$ cat config.mk
export PLATFORM = asap7
export DESIGN_NAME = button_accum_ctrl
export DESIGN_NICKNAME = d
export VERILOG_FILES = /design/src/rtl/button_accum_pkg.sv /design/src/rtl/button_accum_ctrl_press_ch_fsm.sv /design/src/rtl/button_accum_ctrl.sv
export SDC_FILE = /design/constraint.sdc
export NUM_CORES = 1
export LEC_CHECK = 0
export BUFFER_PORTS_ARGS = -buffer_cell BUFx2_ASAP7_75t_R
export CORE_ASPECT_RATIO = 0.75
export CORE_MARGIN = 2.5
export CORE_UTILIZATION = 57
export CORNER = BC
export CTS_CLUSTER_SIZE = 8
export DETAILED_ROUTE_END_ITERATION = 12
export MAX_ROUTING_LAYER = M5
export PLACE_DENSITY_LB_ADDON = 0.12
export SYNTH_ARGS = -nofsm -noshare
export SYNTH_HDL_FRONTEND = slang
export SYNTH_SLANG_ARGS = --single-unit
export TNS_END_PERCENT = 5
$ cat constraint.sdc
# times in ps, capacitances in fF
create_clock -name clk -period 200 [get_ports clk]
set_input_delay 0 -clock clk [delete_from_list [all_inputs] [get_ports clk]]
set_output_delay 0 -clock clk [all_outputs]
set_load 5 [all_outputs]
$ cat src/rtl/button_accum_pkg.sv
// Shared definitions for the button accumulator controller: the per-channel
// state encoding, the default parameter values and an index-width helper.
// Optional feature macro: BUTTON_ACCUM_AUTO_REPEAT_EN (auto-repeat pulses).
package button_accum_pkg;

  // Encoding keeps one register bit per non-idle state, so "held" and
  // "debouncing" can be read straight off a flop bit.
  typedef enum logic [1:0] {
    ST_IDLE = 2'b00,
    ST_DEB  = 2'b01,
    ST_HELD = 2'b10
  } state_e;

  localparam int DEF_NUM_CH     = 4;
  localparam int DEF_DEB_CYC    = 4;
  localparam int DEF_REPEAT_CYC = 16;
  localparam int DEF_CNT_W      = 8;

  // Width needed to hold values 0..n-1, never less than one bit.
  function automatic int idx_w(input int n);
    return (n > 1) ? $clog2(n) : 1;
  endfunction

endpackage

$ cat src/rtl/button_accum_ctrl_press_ch_fsm.sv
// One press channel: IDLE -> DEB -> HELD state machine with its debounce
// counter and registered press pulse. Arbitration happens at the top level;
// this block only enters DEB when granted.
module press_ch_fsm
  import button_accum_pkg::*;
#(
  parameter int DEB_CYC = DEF_DEB_CYC
) (
  input  logic clk,
  input  logic reset_i,
  input  logic pressed_i,
  input  logic grant_i,      // won arbitration this cycle (implies pressed)
  input  logic rep_tick_i,   // repeat period elapsed; only honoured in HELD
  output logic busy_d_o,     // next-state "not idle", for the registered busy
  output logic enter_held_o, // DEB -> HELD transition at the coming edge
  output logic stay_held_o,  // HELD -> HELD transition at the coming edge
  output logic held_o,
  output logic pulse_o
);

  localparam int CW = idx_w(DEB_CYC);
  localparam logic [CW-1:0] CNT_LAST = CW'(DEB_CYC - 1);

  state_e          state_q, state_d;
  logic [CW-1:0]   cnt_q, cnt_d;
  logic            pulse_q, pulse_d;

  // Next-state logic: debounce counting, press qualification and release.
  always_comb begin
    state_d      = state_q;
    cnt_d        = cnt_q;
    pulse_d      = 1'b0;
    enter_held_o = 1'b0;
    stay_held_o  = 1'b0;
    case (state_q)
      ST_IDLE: begin
        if (grant_i) begin
          state_d = ST_DEB;
          cnt_d   = '0;
        end
      end
      ST_DEB: begin
        if (!pressed_i) begin
          state_d = ST_IDLE;
        end else if (cnt_q == CNT_LAST) begin
          state_d      = ST_HELD;
          pulse_d      = 1'b1;
          enter_held_o = 1'b1;
        end else begin
          cnt_d = cnt_q + CW'(1);
        end
      end
      ST_HELD: begin
        if (!pressed_i) begin
          state_d = ST_IDLE;
        end else begin
          stay_held_o = 1'b1;
          pulse_d     = rep_tick_i;
        end
      end
      default: state_d = ST_IDLE;
    endcase
  end

  // State, counter and pulse registers; reset wins over any input.
  always_ff @(posedge clk) begin
    if (reset_i) begin
      state_q <= ST_IDLE;
      cnt_q   <= '0;
      pulse_q <= 1'b0;
    end else begin
      state_q <= state_d;
      cnt_q   <= cnt_d;
      pulse_q <= pulse_d;
    end
  end

  assign busy_d_o = (state_d != ST_IDLE);
  assign held_o   = state_q[1];
  assign pulse_o  = pulse_q;

endmodule

$ cat src/rtl/button_accum_ctrl.sv
// Button / coin accumulator controller: NUM_CH debounced press channels with
// single-owner lockout, hold-duration counter and optional auto-repeat.
// Optional feature macro: BUTTON_ACCUM_AUTO_REPEAT_EN adds repeat pulses every
// REPEAT_CYC held cycles; without it each qualified press pulses once.
module button_accum_ctrl
  import button_accum_pkg::*;
#(
  parameter int NUM_CH     = DEF_NUM_CH,
  parameter int DEB_CYC    = DEF_DEB_CYC,
  parameter int REPEAT_CYC = DEF_REPEAT_CYC,
  parameter int CNT_W      = DEF_CNT_W
) (
  input  logic                      clk,
  input  logic                      reset_i,
  input  logic [NUM_CH-1:0]         pressed_i,
  output logic [NUM_CH-1:0]         enable_o,
  output logic [NUM_CH-1:0]         press_pulse_o,
  output logic                      busy_o,
  output logic [idx_w(NUM_CH)-1:0]  active_ch_o,
  output logic [CNT_W-1:0]          hold_cnt_o
);

  localparam int AW = idx_w(NUM_CH);

  logic [NUM_CH-1:0] grant;
  logic [NUM_CH-1:0] busy_d;
  logic [NUM_CH-1:0] enter_held;
  logic [NUM_CH-1:0] stay_held;
  logic [AW-1:0]     win_idx;
  logic              win_found;
  logic              rep_tick;

  logic              busy_q;
  logic [AW-1:0]     active_q, active_d;
  logic [CNT_W-1:0]  hold_q, hold_d;

  function automatic logic [CNT_W-1:0] sat_inc(input logic [CNT_W-1:0] v);
    return (&v) ? v : v + CNT_W'(1);
  endfunction

  // Lockout arbitration: only when nobody owns the lock, lowest index wins.
  always_comb begin
    grant     = '0;
    win_idx   = '0;
    win_found = 1'b0;
    if (!busy_q) begin
      for (int i = 0; i < NUM_CH; i++) begin
        if (pressed_i[i] && !win_found) begin
          grant[i]  = 1'b1;
          win_idx   = AW'(i);
          win_found = 1'b1;
        end
      end
    end
  end

  for (genvar g = 0; g < NUM_CH; g++) begin : g_ch
    press_ch_fsm #(
      .DEB_CYC (DEB_CYC)
    ) u_ch (
      .clk          (clk),
      .reset_i      (reset_i),
      .pressed_i    (pressed_i[g]),
      .grant_i      (grant[g]),
      .rep_tick_i   (rep_tick),
      .busy_d_o     (busy_d[g]),
      .enter_held_o (enter_held[g]),
      .stay_held_o  (stay_held[g]),
      .held_o       (enable_o[g]),
      .pulse_o      (press_pulse_o[g])
    );
  end

`ifdef BUTTON_ACCUM_AUTO_REPEAT_EN
  localparam int RW = idx_w(REPEAT_CYC);
  localparam logic [RW-1:0] REP_LAST = RW'(REPEAT_CYC - 1);

  logic [RW-1:0] rep_q, rep_d;

  // Repeat phase within HELD; independent of the saturating hold counter.
  always_comb begin
    rep_d = rep_q;
    if (|enter_held) begin
      rep_d = '0;
    end else if (|stay_held) begin
      rep_d = (rep_q == REP_LAST) ? '0 : rep_q + RW'(1);
    end
  end

  // Repeat phase register.
  always_ff @(posedge clk) begin
    if (reset_i) rep_q <= '0;
    else         rep_q <= rep_d;
  end

  assign rep_tick = (rep_q == REP_LAST);
`else
  assign rep_tick = 1'b0;
`endif

  // Owner index and hold-duration counter next-state.
  always_comb begin
    active_d = win_found ? win_idx : active_q;
    hold_d   = hold_q;
    if (|enter_held) begin
      hold_d = CNT_W'(1);
    end else if (|stay_held) begin
      hold_d = sat_inc(hold_q);
    end
  end

  // Registered shared outputs.
  always_ff @(posedge clk) begin
    if (reset_i) begin
      busy_q   <= 1'b0;
      active_q <= '0;
      hold_q   <= '0;
    end else begin
      busy_q   <= |busy_d;
      active_q <= active_d;
      hold_q   <= hold_d;
    end
  end

  assign busy_o      = busy_q;
  assign active_ch_o = active_q;
  assign hold_cnt_o  = hold_q;

endmodule

==> results of run 1 <==
per-layer routing:
metal	global-route usage	part of all wire
M4	0.0185	0.092
M7	-	0
M6	-	0
M2	0.0895	0.39
M5	0.0159	0.047
M3	0.0789	0.46
power groups by stage:
| stage | sequential, mW | combinational, mW | clock [mW] |
|---|---|---|---|
| global placement | 0.253 | 0.0442 | 0 |
| detailed placement | 0.253 | 0.0446 | 0 |
| finish | 0.244 | 0.0478 | 0.156 |
| floorplan | 0.253 | 0.0341 | 0 |
| CTS | 0.243 | 0.0479 | 0.158 |
| global route | 0.244 | 0.0498 | 0.165 |
Yosys cell counts, drive strengths merged:
master / n
OR5: 2
OA211: 4
AO221: 1
AO21: 9
AOI21: 1
BUF: 11
NAND2: 6
OAI21: 3
INV: 28
AND3: 13
OR2: 4
DFFHQN: 31
OA21: 14
AND4: 2
OR3: 8
OR4: 5
AO33: 2
NOR3: 2
AND2: 10
NOR2: 13
XNOR2: 1
AND5: 3
AOI211: 4
cell type report:
class | instances | share of cell area
tap | 38 | 0.0432
timing repair buffer | 35 | 0.102
inverter | 28 | 0.0478
clock buffer | 7 | 0.0279
sequential | 31 | 0.353
multi-input combinational | 107 | 0.427
critical path, delay by kind of cell (launching register included):
kind	cells	cell delay [ps]
AOI/OAI and AO/OA	3	63
and+or+nand+nor	2	68
DFF	1	51
path summary, 6_finish.rpt:
| path | to | slack, ps | cells after the start |
|---|---|---|---|
| max reg2reg | hold_cnt_o[0] | 10 | 5 |
| min | g_ch[3].u_ch.state_q[1] | 5 | 4 |
| min reg2reg | g_ch[1].u_ch.cnt_q[1] | 40 | 1 |
| max | hold_cnt_o[0] | 10 | 5 |
flip-flops by register name, indices dropped and copies added (netlist names):
| name | count |
|---|---|
| g_ch.u_ch.cnt_q | 8 |
| g_ch.u_ch.state_q | 8 |
| hold_cnt_o | 8 |
| g_ch.u_ch.pulse_o | 4 |
| active_ch_o | 2 |
| busy_o | 1 |
logic make-up (layout without fill, tap and decap cells):
| logic type | after synthesis | count (layout) | synth area share |
|---|---|---|---|
| AO/OA/AOI/OAI | 38 | 38 | 0.195 |
| AND/OR/NAND/NOR | 68 | 68 | 0.294 |
| XOR/XNOR | 1 | 1 | 0.00795 |
| flip-flops | 31 | 31 | 0.411 |
| buffers and inverters | 39 | 70 | 0.0927 |
==> flow_summary.toml, run 1 <==
[logic_synthesis]
yosysWarnings = 1
syn_inst = 177
synth.largest_area_cell = "DFFHQNx1"
synth_cell_types = 28
yosysTopAreaCellShare = 0.411
postSynthAreaPerCell_sq_um = 0.124
synth_fp_nets = 183
yosys-top-cells-area = "DFFHQNx1 41%, OA21x2 6.5%, INVx1 5.6%"
yosysSeqAreaShare = 0.411
ys_ff_latch = 31
netlist_area_sq_um = 22.0

[setup_path]
slowest_stage = "DFFHQNx1"
crit_arrival_ps = 220
endpoint_kind = "flop"
critical_path_class = "flop to flop"
cp_max_fo = 5
cp-start-kind = "flop"
crit_chain = "OR5x1 -> OR4x1 -> OA211x2 -> AOI21x1 -> OA21x2"
crit_required_ps = 229
r2r-start = "hold_cnt_o[1]"
startpoint = "hold_cnt_o[1]"
critPathMaxStageDelay_ps = 51

[final_layout]
fin_util = 0.701
final_common_cell = "BUFx2"
multi_input_area_sq_um = 10.9
design_area_sq_um = 25.6
drive_gt1_frac = 0.380
area_delta_synth_final_pct = 16.4
final_cells = 246
fin_nets = 214
n_antenna_cell = 0
area.sequential_sq_um = 9.04
num-fill-cells = 200
layout_common_cells = "36 x BUFx2, 31 x DFFHQNx1, 28 x INVx1"

[placed_design]
dp_hpwl_um = 336
dp_cells = 232
place_congestion = 0.569
place_area_sq_um = 24.4
dp_worst_setup_slack_ps = 10.8
portBuffers = 24

[power_and_ir_drop]
p_leak_nw = 16.5
clkPwrFrac = 0.349
switchingPower_mw = 0.109
p_per_area_mw_per_mm2 = 17500
internal-power_mw = 0.339
switching_share = 0.243
finalPower_mw = 0.448
vdd_drop_max_v = 0.00404
p_seq_frac = 0.544
comb_power_share = 0.107

[timing]
worst-slew-pin-transition_ps = 81.0
drv_slew = 0
tns_ps = 0
fin_crit_sh = 0.951
skew_ps = 3.32
slew_headroom = 0.747
fmax_mhz = 5260
rsz0062_at_grt = "no"
setup_viol = 0
layout_setup_ws_ps = 9.76
hold_viol_final = 0
period_needed_ps = 190
timing.hold.ws_ps = 5.39

[floorplanning]
start_util = 0.602
die_w_um = 12.2
rows = 19
dieArea_sq_um = 126
die_h_um = 10.4
fp.coreArea_sq_um = 36.6
pin_count = 25

[min_path]
hp-class = "input port to flop"
hold_start = "pressed_i[3]"

[clocking]
cts_max_path_buffers = 2
ctsResizeCount = 0
cts_max_level = 2
numCtsBuffers = 5
ctsHoldBuffers = 7
cts_tree = "done"
cts.clk_slew.worst_paths_ps = 21
clk_latency_ps = 37
root_buffer = "BUFx2"
cts_setup_buffers = 0
cts.sinks = 31

[global_routing]
grt_usage = 0.0542
grt_pass1_wl_um = 690
grt_max_degree = 18
grt_overflow = 0
grt_pass1_vias = 1491

[route]
m4_length_um = 39
wl_m3_um = 197
vias = 1617
wl_m2_um = 166
first_iter_violations = 33
drc_errors = 0
routed_wirelength_um = 425
first_pass_iters = 2
ant_nets = 0
drt-wirelength-per-cell_um = 1.73
vias_per_cell = 6.57

[run]
max_cap_violations = 0

[run_status]
outcome = "completed"
(Power assumes the default switching activity.)
==> run 2: changes to the inputs <==
CORE_UTILIZATION = 60   (was 57)
clock period = 240 ps   (was 200 ps; I/O delays follow)
==> run 2 against run 1 <==
Against the previous run: worst hold slack improved by 0.62 ps; global-route usage is 0.37 points higher; critical path depth unchanged; combinational power down 20%; core utilization rose by 4.9 points.
==> flow_summary.toml, run 2 (synthesized netlist as in run 1, its figures left out) <==
[run_status]
outcome = "completed"

[final_layout]
final_cells = 241
num-fill-cells = 179
fin_util = 0.750
final_common_cell = "BUFx2"
n_antenna_cell = 0
fin_nets = 210
layout_common_cells = "37 x BUFx2, 31 x DFFHQNx1, 28 x INVx1"
area_delta_synth_final_pct = 14.4
drive_gt1_frac = 0.371
design_area_sq_um = 25.2

[route]
vias = 1614
m4_length_um = 49
wl_m3_um = 217
drt-wirelength-per-cell_um = 1.86
ant_nets = 0
first_pass_iters = 2
routed_wirelength_um = 448
first_iter_violations = 28
drc_errors = 0
wl_m2_um = 157
vias_per_cell = 6.70

[timing]
period_needed_ps = 197
worst-slew-pin-transition_ps = 85.0
hold_viol_final = 0
setup_viol = 0
fmax_mhz = 5070
drv_slew = 0
tns_ps = 0
timing.hold.ws_ps = 6.01
slew_headroom = 0.734
fin_crit_sh = 0.822
skew_ps = 2.81
rsz0062_at_grt = "no"

[floorplanning]
pin_count = 25
rows = 18
die_h_um = 10.2
dieArea_sq_um = 123
die_w_um = 12.0
start_util = 0.655
fp.coreArea_sq_um = 33.6

[global_routing]
grt_usage = 0.0579
grt_pass1_wl_um = 706
grt_overflow = 0
grt_pass1_vias = 1484
grt_max_degree = 18

[setup_path]
cp_num_buf_inv = 0
crit_chain = "OR5x1 -> OR4x1 -> OA211x2 -> XNOR2x1 -> AND2x4"
critical_path_class = "flop to flop"
crit_arrival_ps = 229
cp-start-kind = "flop"
critPathTopFamily = "simple AND/OR/NAND/NOR gates"
critPathMaxStageDelay_ps = 51
slowest_stage = "DFFHQNx1"
endpoint_kind = "flop"
cp_max_fo = 5
crit_required_ps = 272

[placed_design]
dp_cells = 226
portBuffers = 24
dp_hpwl_um = 350
place_congestion = 0.556
place_area_sq_um = 24.0

[run]
max_cap_violations = 0

[clocking]
cts_setup_buffers = 0
cts_tree = "done"
numCtsBuffers = 5
cts_max_path_buffers = 2
clk_latency_ps = 37
ctsHoldBuffers = 7
cts.sinks = 31
root_buffer = "BUFx2"
ctsResizeCount = 0
cts_max_level = 2
cts.clk_slew.worst_paths_ps = 21

[min_path]
hp-class = "input port to flop"

[power_and_ir_drop]
p_leak_nw = 15.8
vdd_drop_max_v = 0.00321
p_per_area_mw_per_mm2 = 14300
==> run 2: changes by cell type in the layout (fill, tap and decap cells not counted), sizes merged <==
cell,change
BUF,-3
==> run 2: stage by stage <==
stage,power (mW),setup WS (ps)
final,0.361,42.8
after floorplan,0.239,49.6
after detailed placement,0.247,41.3
after global routing,0.369,39.8
after global placement,0.246,44.4
after CTS,0.361,44.6
==> run 2: per-layer routing <==
metal,part of all wire,GRT usage
M7,0,-
M6,0,-
M5,0.051,0.0169
M4,0.11,0.0206
M3,0.48,0.0872
M2,0.35,0.0917
==> run 2: worst register-to-register path: cells and delay by family (launching register included) <==
family | cells | stage delay (ps)
AOI/OAI and AO/OA | 1 | 33
xor gates and xnor gates | 1 | 13
and+or+nand+nor | 3 | 96
DFF | 1 | 51
==> run 2: power by group <==
part	leakage, nW	switching, mW	internal (mW)
clock	0.435	0.0654	0.0532
combinational	10.3	0.0213	0.0169
sequential	5.09	0.00510	0.199
total	15.8	0.0917	0.269
==> run 2: area by class of cell <==
cell class	instances	area, sq um	share of cell area
Tap cell	36	1.05	0.0417
Clock buffer	8	0.671	0.0266
Multi-Input combinational cell	107	10.9	0.434
Sequential cell	31	9.04	0.359
Inverter	28	1.22	0.0486
Timing Repair Buffer	31	2.26	0.0898
==> run 2: worst paths after layout <==
kind	slack, ps	to	cells past startpoint	start
worst max register to register	43	hold_cnt_o[1]	5	hold_cnt_o[1]
worst min-delay path	6	active_ch_o[0]	5	reset_i
worst max-delay path	43	hold_cnt_o[1]	5	hold_cnt_o[1]
worst min register to register	41	g_ch[1].u_ch.cnt_q[1]	1	g_ch[1].u_ch.cnt_q[1]
==> run 3: changes to the inputs <==
CORE_UTILIZATION = 57   (was 60)
clock period = 185 ps   (was 240 ps; I/O delays follow)
==> run 3 against run 2 <==
Against the previous run: count of clock-buffer cells in the layout is the same; fmax grew 9.8%; worst hold slack lost 0.51 ps; critical endpoint is now hold_cnt_o[0]; wire length grew 1.1%; core utilization shrank 2.2 points; clock power grew 30%; setup slack lost 37 ps; die area grew 2.9%; largest power group unchanged; critical path depth is the same.
==> flow_summary.toml, run 3 (synthesized netlist as in run 1, its figures left out) <==
[final_layout]
area_delta_synth_final_pct = 20.9
n_antenna_cell = 0
layout_common_cells = "37 x BUFx2, 31 x DFFHQNx1, 28 x INVx1"
fin_nets = 225
num-fill-cells = 191
final_common_cell = "BUFx2"
final_cells = 258
drive_gt1_frac = 0.414

[clocking]
clk_latency_ps = 37
cts_max_path_buffers = 2
cts.clk_slew.worst_paths_ps = 21
root_buffer = "BUFx2"
cts_max_level = 2
numCtsBuffers = 5
cts_tree = "done"
cts.sinks = 31
ctsResizeCount = 0

[power_and_ir_drop]
p_per_area_mw_per_mm2 = 17700
internal-power_mw = 0.352
switchingPower_mw = 0.120
p_seq_frac = 0.557
comb_power_share = 0.116
vdd_drop_max_v = 0.00413
clkPwrFrac = 0.327
p_leak_nw = 17.9
switching_share = 0.255

[setup_path]
critPathMaxStageDelay_ps = 46
slowest_stage = "DFFHQNx1"
cp-start-kind = "flop"
endpoint_kind = "flop"
crit_arrival_ps = 212
critical_path_class = "flop to flop"
cp_max_fo = 4
cp_num_buf_inv = 0
crit_chain = "OR5x1 -> OR4x1 -> OA211x2 -> AOI21x1 -> OA21x2"
critPathTopFamily = "simple AND/OR/NAND/NOR gates"
crit_required_ps = 217

[global_routing]
grt_pass1_vias = 1577
grt_overflow = 0
grt_max_degree = 18
grt_usage = 0.0584
grt_pass1_wl_um = 735

[route]
vias = 1686
m4_length_um = 49
vias_per_cell = 6.53
first_iter_violations = 79
ant_nets = 0
drc_errors = 0
first_pass_iters = 4
routed_wirelength_um = 453
drt-wirelength-per-cell_um = 1.76
wl_m2_um = 164
wl_m3_um = 214

[floorplanning]
start_util = 0.602
rows = 19
die_h_um = 10.4
die_w_um = 12.2
pin_count = 25
dieArea_sq_um = 126
fp.coreArea_sq_um = 36.6

[run]
max_cap_violations = 0

[timing]
worst-slew-pin-transition_ps = 83.0
drv_slew = 0
tns_ps = 0
fin_crit_sh = 0.971
fmax_mhz = 5570
setup_viol = 0
hold_viol_final = 0
rsz0062_at_grt = "no"
period_needed_ps = 180
slew_headroom = 0.741
skew_ps = 2.41

[min_path]
hp-class = "input port to flop"

[run_status]
outcome = "completed"

[placed_design]
portBuffers = 24
place_congestion = 0.573
dp_hpwl_um = 357
dp_cells = 243
run 3: cell types whose count changed in the layout (fill, tap and decap cells not counted), sizes merged:
cell | before | now
BUF | 39 | 54
run 3: worst paths after layout:
kind | startpoint | end | slack, ps | cells past startpoint
hold / removal | pressed_i[3] | g_ch[3].u_ch.state_q[1] | 5 | 4
setup / recovery | hold_cnt_o[2] | hold_cnt_o[0] | 5 | 5
hold reg to reg | g_ch[1].u_ch.cnt_q[1] | g_ch[1].u_ch.cnt_q[1] | 42 | 1
setup reg to reg | hold_cnt_o[2] | hold_cnt_o[0] | 5 | 5
run 3: metal layers:
| metal | up-vias | global-route usage | part of all wire |
|---|---|---|---|
| M3 | 114 | 0.0865 | 0.47 |
| M4 | 28 | 0.0198 | 0.11 |
| M1 | 681 | - | - |
| M7 | - | - | 0 |
| M5 | 0 | 0.0191 | 0.053 |
| M2 | 863 | 0.0935 | 0.36 |
| M6 | 0 | - | 0 |
run 3: per-stage QoR:
step                total power [mW]  setup WS (ps)  utilization  instance area [sq um]  hold WS, ps
finish                         0.472           5.37        0.728                   26.6         5.50
global route                   0.483          0.689        0.728                   26.6         5.25
CTS                            0.472           4.12        0.728                   26.6         4.83
detailed placement             0.324          0.770        0.695                   25.4         25.7
global placement               0.323           4.14        0.695                   25.4         23.8
floorplan                      0.310          -5.43            -                   22.0         15.3
run 3: repair_timing:
item / CTS / global route
hold buffers: 7 / 0
hold endpoints to repair: 13 / 0
setup buffers: 0 / 0
endpoints found under the setup margin: 0 / 1
run 3: worst min-delay path, delay by kind of cell:
kind / cells / cell delay [ps]
buf+inv: 2 / 27
compound gates: 1 / 15
simple gates: 1 / 13
run 3: layout make-up:
class	instances	area (sq um)	area share
clock buffers	8	0.671	0.0252
inverters	28	1.22	0.0460
multi-input cells	107	10.9	0.411
flip-flops and latches	31	9.04	0.340
well taps	38	1.11	0.0416
repair buffers	46	3.63	0.136
run 3: power groups by stage:
stage	sequential [mW]	clock [mW]	combinational [mW]
floorplan	0.273	0	0.0369
global placement	0.273	0	0.0505
detailed placement	0.273	0	0.0512
CTS	0.263	0.155	0.0549
global route	0.263	0.163	0.0569
finish	0.263	0.155	0.0549
